<file path="src/rtl/raster_scan_ctrl.sv">
// Raster scan sequencer: walks one triangle's clipped bbox row-major at 1 px/clk and
// registers visible pixels into a 1-deep fragment stage. Optional stats: RASTER_SCAN_STATS_EN.
module raster_scan_ctrl #(
  parameter int SCREEN_W = 640,
  parameter int SCREEN_H = 480
) (
  input  logic               clk,
  input  logic               rst_n,
  input  logic               tri_valid,
  output logic               tri_ready,
  input  logic [8:0]         tri_ax,
  input  logic [6:0]         tri_ay,
  input  logic signed [7:0]  tri_abx,
  input  logic signed [8:0]  tri_aby,
  input  logic [6:0]         tri_bz,
  input  logic signed [7:0]  tri_acx,
  input  logic signed [8:0]  tri_acy,
  input  logic [6:0]         tri_cz,
  input  logic [9:0]         bb_xmin,
  input  logic [9:0]         bb_xmax,
  input  logic [9:0]         bb_ymin,
  input  logic [9:0]         bb_ymax,
  input  logic               flush,
  output logic [8:0]         r_ax,
  output logic [6:0]         r_ay,
  output logic signed [7:0]  r_abx,
  output logic signed [8:0]  r_aby,
  output logic [6:0]         r_bz,
  output logic signed [7:0]  r_acx,
  output logic signed [8:0]  r_acy,
  output logic [6:0]         r_cz,
  output logic [9:0]         r_x,
  output logic [9:0]         r_y,
  input  logic [17:0]        r_uw,
  input  logic [17:0]        r_vw,
  input  logic [17:0]        r_ww,
  input  logic [18:0]        r_aw,
  input  logic               r_visible,
  output logic               frag_valid,
  input  logic               frag_ready,
  output logic [9:0]         frag_x,
  output logic [9:0]         frag_y,
  output logic [17:0]        frag_uw,
  output logic [17:0]        frag_vw,
  output logic [17:0]        frag_ww,
  output logic [18:0]        frag_aw,
  output logic               done
`ifdef RASTER_SCAN_STATS_EN
  ,
  output logic [19:0]        stat_tested,
  output logic [19:0]        stat_frags
`endif
);

  typedef enum logic [1:0] {S_IDLE, S_SCAN, S_DRAIN, S_DONE} state_e;

  localparam logic [9:0] X_LAST = 10'(SCREEN_W - 1);
  localparam logic [9:0] Y_LAST = 10'(SCREEN_H - 1);

  state_e      state_q;
  logic        tri_ready_q, frag_valid_q, done_q;
  logic [9:0]  x_q, y_q, xmin_q, xe_q, ye_q;
  logic [8:0]  ax_q;
  logic [6:0]  ay_q, bz_q, cz_q;
  logic signed [7:0] abx_q, acx_q;
  logic signed [8:0] aby_q, acy_q;
  logic [9:0]  fx_q, fy_q;
  logic [17:0] fuw_q, fvw_q, fww_q;
  logic [18:0] faw_q;

  logic [9:0]  xe_d, ye_d;
  logic        empty_d, adv, accept, frag_fire;

  // NOTE: every always_comb output gets a default first so no path leaves it unassigned (no latch).
  always_comb begin
    xe_d      = (bb_xmax > X_LAST) ? X_LAST : bb_xmax;
    ye_d      = (bb_ymax > Y_LAST) ? Y_LAST : bb_ymax;
    empty_d   = (bb_xmin > xe_d) || (bb_ymin > ye_d);
    adv       = !frag_valid_q || frag_ready;
    accept    = (state_q == S_IDLE) && tri_valid;
    frag_fire = frag_valid_q && frag_ready;
  end

  // NOTE: state uses non-blocking assignments only, so every branch reads pre-edge values.
  // Payload and setup flops are reset too, since downstream may sample them straight out of reset.
  always_ff @(posedge clk or negedge rst_n) begin
    if (!rst_n) begin
      state_q      <= S_IDLE;
      tri_ready_q  <= 1'b1;
      frag_valid_q <= 1'b0;
      done_q       <= 1'b0;
      x_q <= '0;  y_q <= '0;  xmin_q <= '0;  xe_q <= '0;  ye_q <= '0;
      ax_q <= '0; ay_q <= '0; abx_q <= '0; aby_q <= '0;
      bz_q <= '0; acx_q <= '0; acy_q <= '0; cz_q <= '0;
      fx_q <= '0; fy_q <= '0; fuw_q <= '0; fvw_q <= '0; fww_q <= '0; faw_q <= '0;
    end else if (flush) begin
      state_q      <= S_IDLE;
      tri_ready_q  <= 1'b1;
      frag_valid_q <= 1'b0;
      done_q       <= 1'b0;
    end else begin
      done_q <= 1'b0;
      case (state_q)
        S_IDLE: begin
          if (accept) begin
            ax_q <= tri_ax;   ay_q <= tri_ay;   abx_q <= tri_abx; aby_q <= tri_aby;
            bz_q <= tri_bz;   acx_q <= tri_acx; acy_q <= tri_acy; cz_q <= tri_cz;
            x_q         <= bb_xmin;
            y_q         <= bb_ymin;
            xmin_q      <= bb_xmin;
            xe_q        <= xe_d;
            ye_q        <= ye_d;
            tri_ready_q <= 1'b0;
            if (empty_d) begin
              state_q <= S_DONE;
              done_q  <= 1'b1;
            end else begin
              state_q <= S_SCAN;
            end
          end
        end
        S_SCAN: begin
          if (adv) begin
            fx_q <= x_q;    fy_q <= y_q;
            fuw_q <= r_uw;  fvw_q <= r_vw;  fww_q <= r_ww;  faw_q <= r_aw;
            frag_valid_q <= r_visible;
            // The last pixel holds the counters so they never step past xe/ye.
            if (x_q == xe_q) begin
              if (y_q == ye_q) begin
                state_q <= S_DRAIN;
              end else begin
                x_q <= xmin_q;
                y_q <= y_q + 10'd1;
              end
            end else begin
              x_q <= x_q + 10'd1;
            end
          end
        end
        S_DRAIN: begin
          if (adv) begin
            frag_valid_q <= 1'b0;
            state_q      <= S_DONE;
            done_q       <= 1'b1;
          end
        end
        default: begin
          state_q     <= S_IDLE;
          tri_ready_q <= 1'b1;
        end
      endcase
    end
  end

`ifdef RASTER_SCAN_STATS_EN
  logic [19:0] tested_q, frags_q;

  function automatic logic [19:0] sat_inc(input logic [19:0] v);
    return (&v) ? v : v + 20'd1;
  endfunction

  always_ff @(posedge clk or negedge rst_n) begin
    if (!rst_n) begin
      tested_q <= '0;
      frags_q  <= '0;
    end else if (flush || accept) begin
      tested_q <= '0;
      frags_q  <= '0;
    end else begin
      if ((state_q == S_SCAN) && adv) tested_q <= sat_inc(tested_q);
      if (frag_fire)                  frags_q  <= sat_inc(frags_q);
    end
  end

  assign stat_tested = tested_q;
  assign stat_frags  = frags_q;
`else
  logic unused_fire;
  assign unused_fire = frag_fire;
`endif

  assign tri_ready  = tri_ready_q;
  assign frag_valid = frag_valid_q;
  assign done       = done_q;
  assign r_x   = x_q;    assign r_y   = y_q;
  assign r_ax  = ax_q;   assign r_ay  = ay_q;   assign r_abx = abx_q; assign r_aby = aby_q;
  assign r_bz  = bz_q;   assign r_acx = acx_q;  assign r_acy = acy_q; assign r_cz  = cz_q;
  assign frag_x  = fx_q;  assign frag_y  = fy_q;
  assign frag_uw = fuw_q; assign frag_vw = fvw_q; assign frag_ww = fww_q; assign frag_aw = faw_q;

endmodule
</file>
<file path="config.mk">
export PLATFORM = ihp-sg13g2
export DESIGN_NAME = raster_scan_ctrl
export DESIGN_NICKNAME = d
export VERILOG_FILES = /design/src/rtl/raster_scan_ctrl.sv
export SDC_FILE = /design/constraint.sdc
export NUM_CORES = 1
export LEC_CHECK = 0
export ABC_AREA = 1
export BUFFER_PORTS_ARGS = -buffer_cell sg13g2_buf_4
export CAP_MARGIN = 20
export CORE_ASPECT_RATIO = 2
export CORE_UTILIZATION = 55
export DETAILED_ROUTE_END_ITERATION = 8
export GPL_TIMING_DRIVEN = 0
export MAX_ROUTING_LAYER = Metal4
export PLACE_DENSITY = 0.95
export SLEW_MARGIN = 5
export SYNTH_ARGS = -nofsm -noshare
export SYNTH_HDL_FRONTEND = slang
export SYNTH_SLANG_ARGS = --single-unit
</file>
<file path="constraint.sdc">
create_clock -name clk -period 2.15 [get_ports clk]
set_input_delay 0.1075 -clock clk [delete_from_list [all_inputs] [get_ports clk]]
set_output_delay 0.1075 -clock clk [all_outputs]
set_load 0.1 [all_outputs]
</file>
==> results by group, run 1 <==
Clocking
  • Clock net sink count: 211
  • Clock tree from TritonCTS: done
  • Maximum buffer depth of the clock tree: 3
  • Clock-pin slew on the worst setup and hold paths: 0.03 ns
  • Number of buffers added by the clock tree synthesis step: 32
  • Setup repair bufs after CTS: 0
  • H-tree levels: 2
  • Clock root buffer: sg13g2_buf_8
  • Worst skew pair latency: about 0.30 ns

Global route
  • Largest net degree at the start of global routing: 9
  • Global-route wire length before repair: around 79000 um
  • Remaining Overflow, GRT: 0
  • Overall fraction of global-route tracks in use: 22.12%
  • Number of global-route vias before repair: 8836
  • Antenna violations before repair: 0

Cells and area
  • Post-route cell area: around 26000 um2
  • Multi-input logic area: 5915 um2
  • Layout fillers: just over 800
  • Register cell area after layout: just over 10000 um2
  • Commonest non-fill, non-tap cells in the layout: sg13g2_buf_4, sg13g2_dfrbpq_1, sg13g2_mux2_1
  • # nets final: 1572
  • Layout-stage area growth over the synthesis result: 51.92%
  • Most common library cell in the layout ignoring fill and taps: sg13g2_buf_4
  • Share of cells above drive strength 1: 31.46%
  • Antenna Cells: 0
  • Post-Route Utilization: a little over four fifths

Timing
  • Final setup viols: 0
  • Headroom to the max-slew limit: between 80% and 90%
  • Pins over their fanout limit: 0
  • Tmin final: 2.141 ns
  • Max Freq: around 470 MHz
  • Slew of the pin with the lowest slew margin: 0.3376 ns
  • Setup slack after layout: 0.008877 ns
  • Tcrit/Tclk final: 99.59%
  • Final Skew: 0.01136 ns
  • Setup repair after global routing missed its margin: false
  • Total negative slack for setup checks: 0 ns
  • Hold violation count in the final report: 0
  • Max Slew Vio Count: 0

Logic synthesis
  • Instance count of the mapped netlist: 824
  • Simple-gate share of the synthesized area: 10.00%
  • Post-Synthesis Cell Area: about 17000 um2
  • Main combinational cell family by area after synthesis: multiplexers
  • Cell variety after synth: 29
  • Syn_nets: 1007
  • Seq cells post-synth: 211
  • Synthesis Warnings: 1
  • Multiplexer share of the synthesized area: 15.42%
  • Most used DFF post-synth: sg13g2_dfrbpq_1
  • Post-Synthesis Mean Instance Area: between 20 and 25 um2
  • Xor/xnor cell area share of the yosys netlist: under 10%
  • Sequential area share after synthesis: 61.02%
  • Share of the synthesized area in compound gates (AO/OA/AOI/OAI): under 10%

Power and ir drop
  • Post-layout power: 23.44 mW
  • Power per cell area: approximately 910 nW/um2
  • Max VDD drop: 16.36 mV
  • Leak: 610.0 nW

Floorplanning
  • I/O pins: 363
  • Vertical die dimension: 283.2 um
  • Number of well taps: 0
  • Number of rows in the core area: 65
  • Full die area: between 40000 and 50000 um2
  • Core ar.: around 30000 um2
  • Chip width: 159.1 um
  • Initial cell density of the core: 55.68%

Critical path
  • Required time of the critical path: approximately 2.3 ns
  • Path type of the worst setup path: input pin to flip-flop
  • Arrival time of data at the critical path endpoint: about 2.3 ns
  • Critical path fanouts, max: 8
  • Startpoint Class: input pin
  • Worst setup EP type: flip-flop

Placement
  • Placer Congestion: 0.7681
  • Placed Area: 22720 um2
  • Pre-CTS WS: 0.1888 ns
  • Estimated wirelength of the detail-placed design: 38050 um
  • Buffers added on ports: between 300 and 400

Route
  • Drt first-iter violations: roughly 1.1k
  • Wire length on Metal3: between 20000 and 25000 um
  • Metal4 wirelength from detailed routing: 5563 um
  • WL Metal2: 30400 um
  • Remaining antenna violation count: 0
  • Drt first pass iters: 5
  • Mean routed wirelength per cell: 42.65 um
  • Total vias in the final route: 9406
  • Vias per inst: slightly below 7
  • Total routed wirelength: 59250 um
  • Residual DRC count: 0

Min path
  • Hold crit path type: input pin to flip-flop

Job
  • MaxCap Viol Count: 0

Run status
  • Status: finished, final reports clean
-- cells in the mapped netlist, drive strengths merged (5+ instances only) --
library cell | count | area [um2]
xnor2 | 13 | 188.7
inv | 66 | 381.0
a21oi | 42 | 386.5
nand3 | 18 | 163.3
nand2 | 107 | 802.0
mux2 | 144 | 2613
dfrbpq | 211 | 10340
o21ai | 74 | 671.3
nor3 | 7 | 63.50
xor2 | 10 | 145.2
a21o | 5 | 63.50
nor2 | 62 | 489.9
a22oi | 10 | 108.5
nand2b | 10 | 90.72
buf | 35 | 308.4
-- where the power goes --
group / internal [mW] / switching [mW]
sequential: 7.93 / 1.01
clock: 2.12 / 1.22
combinational: 3.22 / 7.94
-- cells by family (layout without fill, tap and decap cells) --
logic type / count (synthesis) / after routing
XOR/XNOR: 23 / 23
buffers and inverters: 101 / 666
multiplexers: 144 / 144
flip-flops: 211 / 211
AO/OA/AOI/OAI: 134 / 134
AND/OR/NAND/NOR: 211 / 211
-- metrics by stage --
step                cells  hold WS, ns
floorplan             824       0.1602
global placement     1186       0.2566
detailed placement   1258       0.2585
CTS                  1355    0.0001430
global route         1389     -0.01459
finish               1389      0.01408
-- cell type report --
class | instances | share of cell area (%)
multi-input cells | 512 | 22.98
inverters | 66 | 1.480
clock buffers | 34 | 5.569
repair buffers | 531 | 28.61
flip-flops and latches | 211 | 40.16
plain buffers | 35 | 1.198
-- timing repair --
| action | 4_1_cts | 5_1_grt |
|---|---|---|
| endpoints found under the setup margin | 0 | 1 |
| endpoints found under the hold margin | 63 | 34 |
| hold buffers | 63 | 34 |
| gates resized for setup | 0 | 1 |
-- sequential cells by signal, indices dropped and copies added, names as in the netlist, 2 cells and up --
signal and cells:
frag_vw 18, frag_uw 18, r_acx 8, ye_q 9, r_ay 7, state_q 2
r_ax 9, xe_q 10, r_abx 8, r_y 10, r_x 10, xmin_q 10
frag_x 10, frag_aw 19, r_cz 7, r_bz 7, r_aby 9, r_acy 9
frag_y 10, frag_ww 18
-- path summary, 6_finish.rpt --
path,start,end,slack (ns),depth (start not counted)
max,bb_ymax[5],state_q[1],0.009,19
min,tri_aby[8],r_aby[8],0.01,2
max reg2reg,state_q[0],r_ax[2],0.14,8
min reg2reg,frag_x[6],frag_x[6],0.29,2
max in group asynchronous,rst_n,frag_y[0],1.18,5
min in group asynchronous,rst_n,r_cz[1],0.33,3
-- worst max-delay path, cell delays in order --
cell and delay, ns:
sg13g2_dlygate4sd3_1 0.36, sg13g2_buf_4 0.08, sg13g2_nand2_1 0.05, sg13g2_nor2_1 0.08
sg13g2_nor2b_2 0.16, sg13g2_buf_8 0.12, sg13g2_buf_1 0.18, sg13g2_nand2_1 0.18
sg13g2_nand2_1 0.08, sg13g2_nand2_1 0.07, sg13g2_nor2_1 0.16, sg13g2_nand2_1 0.09
sg13g2_a21oi_1 0.11, sg13g2_nand2_1 0.13, sg13g2_nand2_1 0.07, sg13g2_nand2_1 0.10
sg13g2_nand2_2 0.06, sg13g2_nand2_1 0.05, sg13g2_a21oi_1 0.08
-- layer usage --
| layer | track usage (%) | share of wire (%) |
|---|---|---|
| Metal2 | 43.39 | 51 |
| Metal3 | 21.50 | 39 |
| Metal5 | - | 0 |
| Metal4 | 1.676 | 9.4 |
No activity file was read; power rests on OpenSTA's default activity.
==> run 2: changes to the inputs <==
Settings changed: CORE_ASPECT_RATIO 2 to 0.9, CTS_CLUSTER_DIAMETER set to 50.
==> run 2 against run 1 <==
Compared with the run above:
- maximum frequency is 11% higher
- clock-buffer cell count is 11 higher
- critical path depth is 6 lower
- wire length is 3.3% lower
- global-route usage is 1.0 points lower
- worst setup slack better by 0.21 ns
- sequential cell count stayed put
- sequential share of layout area is 0.29 points lower
- critical path type is now flip-flop to flip-flop
- cell area is 0.73% higher
- via count is 3.1% lower
- largest cell class unchanged
==> results by group, run 2 (synthesis results as in run 1) <==
Clocking
  • Maximum buffer depth of the clock tree: 3 (unchanged)
  • Clock net sink count: 211 (unchanged)
  • Clock-pin slew on the worst setup and hold paths: 0.02 ns (about the same)
  • Clock tree from TritonCTS: done
  • Clock root buffer: sg13g2_buf_8
  • H-tree levels: 3 (+1)
  • Post-cts repair resize count: 0 (unchanged)
  • Setup repair bufs after CTS: 0 (unchanged)
  • Worst skew pair latency: 0.30 ns (about the same)
  • Number of buffers added by the clock tree synthesis step: 40 (+25%)

Cells and area
  • Antenna Cells: 0 (unchanged)
  • Share of cells above drive strength 1: 32.55% (+1.1 points)
  • Layout-stage area growth over the synthesis result: 53.04%
  • Max reg flops: 19 (unchanged)
  • Most common library cell in the layout ignoring fill and taps: sg13g2_buf_4
  • Post-route cell area: 25930 um2 (+0.73%)
  • # nets final: 1565 (-0.45%)
  • Commonest non-fill, non-tap cells in the layout: sg13g2_buf_4, sg13g2_dfrbpq_1, sg13g2_mux2_1

Route
  • WL Metal2: 30250 um (-0.50%)
  • Residual DRC count: 0 (unchanged)
  • Mean routed wirelength per cell: 40.99 um (-3.9%)
  • Drt first-iter violations: 716 (-33%)
  • Total vias in the final route: 9116 (-3.1%)
  • Wire length on Metal3: 23360 um (+0.30%)
  • Metal4 wirelength from detailed routing: 3703 um (-33%)
  • Vias per inst: 6.521 (-3.7%)
  • Total routed wirelength: 57310 um (-3.3%)
  • Remaining antenna violation count: 0 (unchanged)
  • Drt first pass iters: 5 (unchanged)

Placement
  • Buffers added on ports: 362 (unchanged)
  • Estimated wirelength of the detail-placed design: 37110 um (-2.5%)
  • Placed Area: 22700 um2 (about the same)
  • Placer Congestion: 0.7080 (-7.8%)

Power and ir drop
  • Max VDD drop: 17.75 mV (+8.5%)
  • Leak: 573.5 nW (-6.0%)
  • Power per cell area: 929.9 nW/um2 (+2.1%)

Run status
  • Status: finished, final reports clean

Floorplanning
  • Number of rows in the core area: 43 (-34%)
  • Full die area: 44330 um2 (-1.6%)
  • I/O pins: 363 (unchanged)
  • Number of well taps: 0 (unchanged)
  • Chip width: 220 um (+38%)
  • Core ar.: 29960 um2 (-1.5%)
  • Vertical die dimension: 201.5 um (-29%)
  • Initial cell density of the core: 56.55% (+0.87 points)

Critical path
  • Arrival time of data at the critical path endpoint: 2.09 ns (-0.22 ns)
  • Path type of the worst setup path: flip-flop to flip-flop
  • Worst setup EP type: flip-flop
  • Startpoint Class: flip-flop
  • Critical path fanouts, max: 8 (unchanged)
  • Required time of the critical path: 2.31 ns (about the same)

Min path
  • Hold crit path type: input pin to flip-flop

Timing
  • Max Slew Vio Count: 0 (unchanged)
  • Tmin final: 1.930 ns (-0.2109 ns)
  • Total negative slack for setup checks: 0 ns (unchanged)
  • Slew of the pin with the lowest slew margin: 0.3309 ns (-0.006673 ns)
  • Tcrit/Tclk final: 89.78% (-9.8 points)
  • Final setup viols: 0 (unchanged)
  • Final Skew: 0.009132 ns (-0.002224 ns)
  • Setup repair after global routing missed its margin: false
  • Headroom to the max-slew limit: 86.80% (+0.27 points)
  • Pins over their fanout limit: 0 (unchanged)
  • Hold violation count in the final report: 0 (unchanged)
  • Max Freq: 518.1 MHz (+11%)

Global route
  • Number of global-route vias before repair: 8518 (-3.6%)
  • Overall fraction of global-route tracks in use: 21.11% (-1.0 points)
  • Remaining Overflow, GRT: 0 (unchanged)
  • Global-route wire length before repair: 74320 um (-5.3%)
  • Largest net degree at the start of global routing: 9 (unchanged)
  • Antenna violations before repair: 0 (unchanged)

Job
  • MaxCap Viol Count: 0 (unchanged)
-- run 2: cell types whose count changed in the layout (fill, tap and decap cells not counted), sizes merged --
cell and change:
dlygate4sd3 -13, buf +9, inv +13
-- run 2: what timing repair did --
item                                    CTS  global route
endpoints found under the setup margin    0             0
hold endpoints to repair                 26            58
hold buffers                             26            58
-- run 2: worst max-delay path, cell delays in order, from the launching register on --
cell,delay [ns]
sg13g2_dfrbpq_1,0.25
sg13g2_xnor2_1,0.13
sg13g2_nand3_1,0.11
sg13g2_nor3_1,0.16
sg13g2_nand2_2,0.16
sg13g2_inv_4,0.05
sg13g2_buf_1,0.17
sg13g2_nand2_2,0.10
sg13g2_o21ai_1,0.11
sg13g2_buf_4,0.14
sg13g2_buf_8,0.08
sg13g2_buf_1,0.17
sg13g2_nand2_1,0.10
sg13g2_o21ai_1,0.06
-- run 2: per-layer routing --
layer	global-route usage [%]	up-vias	part of all wire (%)
Metal1	-	4098	-
Metal4	0.2532	0	6.5
Metal3	21.82	509	41
Metal2	41.05	4509	53
Metal5	-	-	0
-- run 2: report_power, final --
part / internal (mW) / switching (mW) / total [mW]
sequential: 7.94 / 1.05 / 8.99
clock: 2.63 / 1.41 / 4.04
combinational: 3.20 / 7.87 / 11.1
-- run 2: final timing paths --
| kind | startpoint | end | slack (ns) | cells past startpoint |
|---|---|---|---|---|
| max | r_x[0] | r_x[4] | 0.22 | 13 |
| min | r_uw[3] | frag_uw[3] | 0.008 | 2 |
| max reg2reg | r_x[0] | r_x[4] | 0.22 | 13 |
| min reg2reg | xmin_q[9] | xmin_q[9] | 0.29 | 2 |
| max in group asynchronous | rst_n | r_acy[4] | 0.91 | 6 |
| min in group asynchronous | rst_n | r_cz[4] | 0.36 | 3 |
-- run 2: per-stage QoR --
step           utilization (%)  power [mW]  std cells  setup WS [ns]  hold slack [ns]
2_1_floorplan                -       16.14        824         0.5386           0.1602
3_3_place_gp             74.09       19.11       1186         0.4514           0.2525
3_5_place_dp             75.78       19.44       1256         0.2451           0.2523
4_1_cts                  83.38       23.60       1340         0.2211        0.0004580
5_1_grt                  86.54       24.62       1398        0.05036         -0.02270
6_report                 86.54       24.11       1398         0.2198         0.008299
-- run 2: final cells by class --
cell class                 count  area (um2)
sequential                   211       10340
timing repair buffer         516        7134
multi-input combinational    512        5915
fill                         796        4033
clock buffer                  45        1758
inverter                      66       381.0
buffer                        35       308.4
clock inverter                13       92.53
==> run 3: changes to the inputs <==
Settings changed: CORE_UTILIZATION 55 to 46, PLACE_DENSITY 0.95 to 0.85.
Clock period 2.15 ns to 1.6 ns, I/O delays scaled along.
==> run 3 against run 2 <==
Compared with the run above:
- core utilization fell by 10 points
- sequential power rose by 32%
- maximum frequency rose by 26%
- critical path depth fell by 3
- wire length fell by 6.8%
- sequential share of layout area fell by 2.0 points
- cell area rose by 5.3%
- final cell count rose by 5.9%
- via count fell by 3.0%
- highest routed layer unchanged
==> results by group, run 3 (synthesis results as in run 1) <==
Run status
  • Status: finished, final reports clean

Min path
  • Hold crit path type: input pin to flip-flop
  • Sink of the worst hold path: xmin_q[9]
  • Launch point of the worst hold path: bb_xmin[9]
  • Hold-critical path depth: 3 (+1)

Cells and area
  • Max reg flops: 19 (unchanged)
  • Antenna Cells: 0 (unchanged)
  • Share of cells above drive strength 1: 32.64% (+0.089 points)
  • Layout-stage area growth over the synthesis result: 61.10%
  • # nets final: 1652 (+5.6%)
  • Most common library cell in the layout ignoring fill and taps: sg13g2_buf_4
  • Commonest non-fill, non-tap cells in the layout: sg13g2_buf_4, sg13g2_dfrbpq_1, sg13g2_dlygate4sd3_1

Clocking
  • Clock root buffer: sg13g2_buf_8
  • H-tree levels: 3 (unchanged)
  • Clock tree from TritonCTS: done
  • Worst skew pair latency: 0.29 ns (about the same)
  • Number of buffers added by the clock tree synthesis step: 41 (+2.5%)
  • Clock net sink count: 211 (unchanged)
  • Clock-pin slew on the worst setup and hold paths: 0.03 ns (about the same)
  • Maximum buffer depth of the clock tree: 3 (unchanged)

Critical path
  • Critical path fanouts, max: 8 (unchanged)
  • Worst setup EP type: flip-flop
  • FF-to-FF setup slack: 0.07 ns (-0.15 ns)
  • R2r startpoint: state_q[0]
  • Arrival time of data at the critical path endpoint: 1.69 ns (-0.40 ns)
  • Worst Setup SP: state_q[0]
  • Required time of the critical path: 1.76 ns (-0.55 ns)
  • Reg-to-reg endpoint: frag_vw[14]
  • Path type of the worst setup path: flip-flop to flip-flop
  • Startpoint Class: flip-flop
  • Count of cells along the worst register-to-register path: 10 (-3)

Timing
  • Hold violation count in the final report: 0 (unchanged)
  • Max Slew Vio Count: 0 (unchanged)
  • Total negative slack for setup checks: 0 ns (unchanged)
  • Final setup viols: 0 (unchanged)
  • Setup slack after layout: 0.06618 ns (-0.1536 ns)
  • Pins over their fanout limit: 0 (unchanged)
  • Final Skew: 0.008133 ns (-0.0009995 ns)
  • Max Freq: 652.0 MHz (+26%)
  • Tcrit/Tclk final: 95.86% (+6.1 points)
  • Setup repair after global routing missed its margin: true
  • Slew of the pin with the lowest slew margin: 0.3038 ns (-0.02712 ns)
  • Headroom to the max-slew limit: 87.89% (+1.1 points)
  • Tmin final: 1.534 ns (-0.3964 ns)
  • Worst hold-check slack: 0.01934 ns (+0.01104 ns)

Floorplanning
  • Number of rows in the core area: 47 (+9.3%)
  • Initial cell density of the core: 47.30% (-9.2 points)
  • Full die area: 51510 um2 (+16%)
  • I/O pins: 363 (unchanged)
  • Number of well taps: 0 (unchanged)
  • Vertical die dimension: 217.1 um (+7.7%)
  • Core ar.: 35820 um2 (+20%)
  • Chip width: 237.3 um (+7.9%)

Job
  • MaxCap Viol Count: 0 (unchanged)

Power and ir drop
  • Seq pwr share: 37.1% (-0.2 points)
  • Switching pwr: 13.46 mW (+30%)
  • Share of total power consumed by net switching: 41.91% (-0.98 points)
  • Max VDD drop: 29.96 mV (+69%)
  • Total internal power: 18.66 mW (+36%)
  • Share of total power in combinational logic: 46.4% (+0.5 points)
  • Power per cell area: 1177 nW/um2 (+27%)
  • Leak: 859.4 nW (+50%)
  • Clk pwr share: 16.5% (-0.3 points)

Placement
  • Estimated wirelength of the detail-placed design: 36250 um (-2.3%)
  • Buffers added on ports: 362 (unchanged)
  • Placer Congestion: 0.6960 (-1.7%)
  • Pre-CTS WS: -0.2052 ns (-0.4502 ns)

Global route
  • Largest net degree at the start of global routing: 9 (unchanged)
  • Number of global-route vias before repair: 9242 (+8.5%)
  • Global-route wire length before repair: 76820 um (+3.4%)
  • Overall fraction of global-route tracks in use: 18.12% (-3.0 points)
  • Remaining Overflow, GRT: 0 (unchanged)
  • Antenna violations before repair: 0 (unchanged)

Route
  • Remaining antenna violation count: 0 (unchanged)
  • Drt first pass iters: 5 (unchanged)
  • Total vias in the final route: 8841 (-3.0%)
  • Mean routed wirelength per cell: 36.10 um (-12%)
  • Drt first-iter violations: 600 (-16%)
  • Total routed wirelength: 53430 um (-6.8%)
  • Residual DRC count: 0 (unchanged)
  • Vias per inst: 5.974 (-8.4%)
-- run 3: cell type report --
cell class	count	area, um2
Buffer	33	293.9
Clock buffer	45	1758
Clock inverter	9	70.76
Fill cell	1278	8524
Inverter	66	384.7
Multi-Input combinational cell	512	5957
Sequential cell	211	10350
Timing Repair Buffer	604	8481
-- run 3: how the worst max path moves through the flow --
stage	end	slack, ns	cells after the start
2_1_floorplan	r_x[7]	0.004	11
4_1_cts	frag_vw[0]	0.006	10
5_1_grt	r_y[9]	-0.02	12
3_3_place_gp	r_ay[4]	-0.11	1
3_5_place_dp	r_ax[0]	-0.21	8
6_report	frag_vw[14]	0.07	10
-- run 3: repair_timing --
action                                  in CTS  in global routing
endpoints found under the hold margin      150                  4
endpoints found under the setup margin      57                 76
hold buffers                               150                  4
pin swaps                                    2                  8
resized for setup                           10                 19
setup buffers                                5                 12
-- run 3: per-stage QoR --
step                instances  utilization [%]  area (um2)  total power [mW]
detailed placement       1257            63.42       22720             26.08
global placement         1186            61.99       22200             25.76
floorplan                 824                -       16950             21.69
finish                   1480            76.20       27290             32.12
CTS                      1464            75.55       27060             31.71
global route             1480            76.20       27290             32.95
-- run 3: metal layers --
layer	track usage [%]	wire [um]
Metal4	0.5752	2243
Metal2	33.33	28140
Metal3	20.03	23040
Metal5	-	0
-- run 3: power groups by stage --
stage          registers, mW  logic, mW  clock network [mW]
2_1_floorplan           19.0       2.72                   0
3_3_place_gp            11.7       14.0                   0
3_5_place_dp            11.8       14.3                   0
4_1_cts                 11.8       14.7                5.25
5_1_grt                 12.1       15.4                5.51
6_report                11.9       14.9                5.30
-- run 3: worst max-delay path, cell delays in order (launching register included) --
cell             delay, ns
sg13g2_dfrbpq_1       0.21
sg13g2_inv_1          0.07
sg13g2_nor2_2         0.09
sg13g2_inv_2          0.11
sg13g2_nor2_2         0.08
sg13g2_nand2_2        0.10
sg13g2_buf_2          0.11
sg13g2_buf_2          0.14
sg13g2_buf_2          0.13
sg13g2_buf_2          0.15
sg13g2_mux2_1         0.20
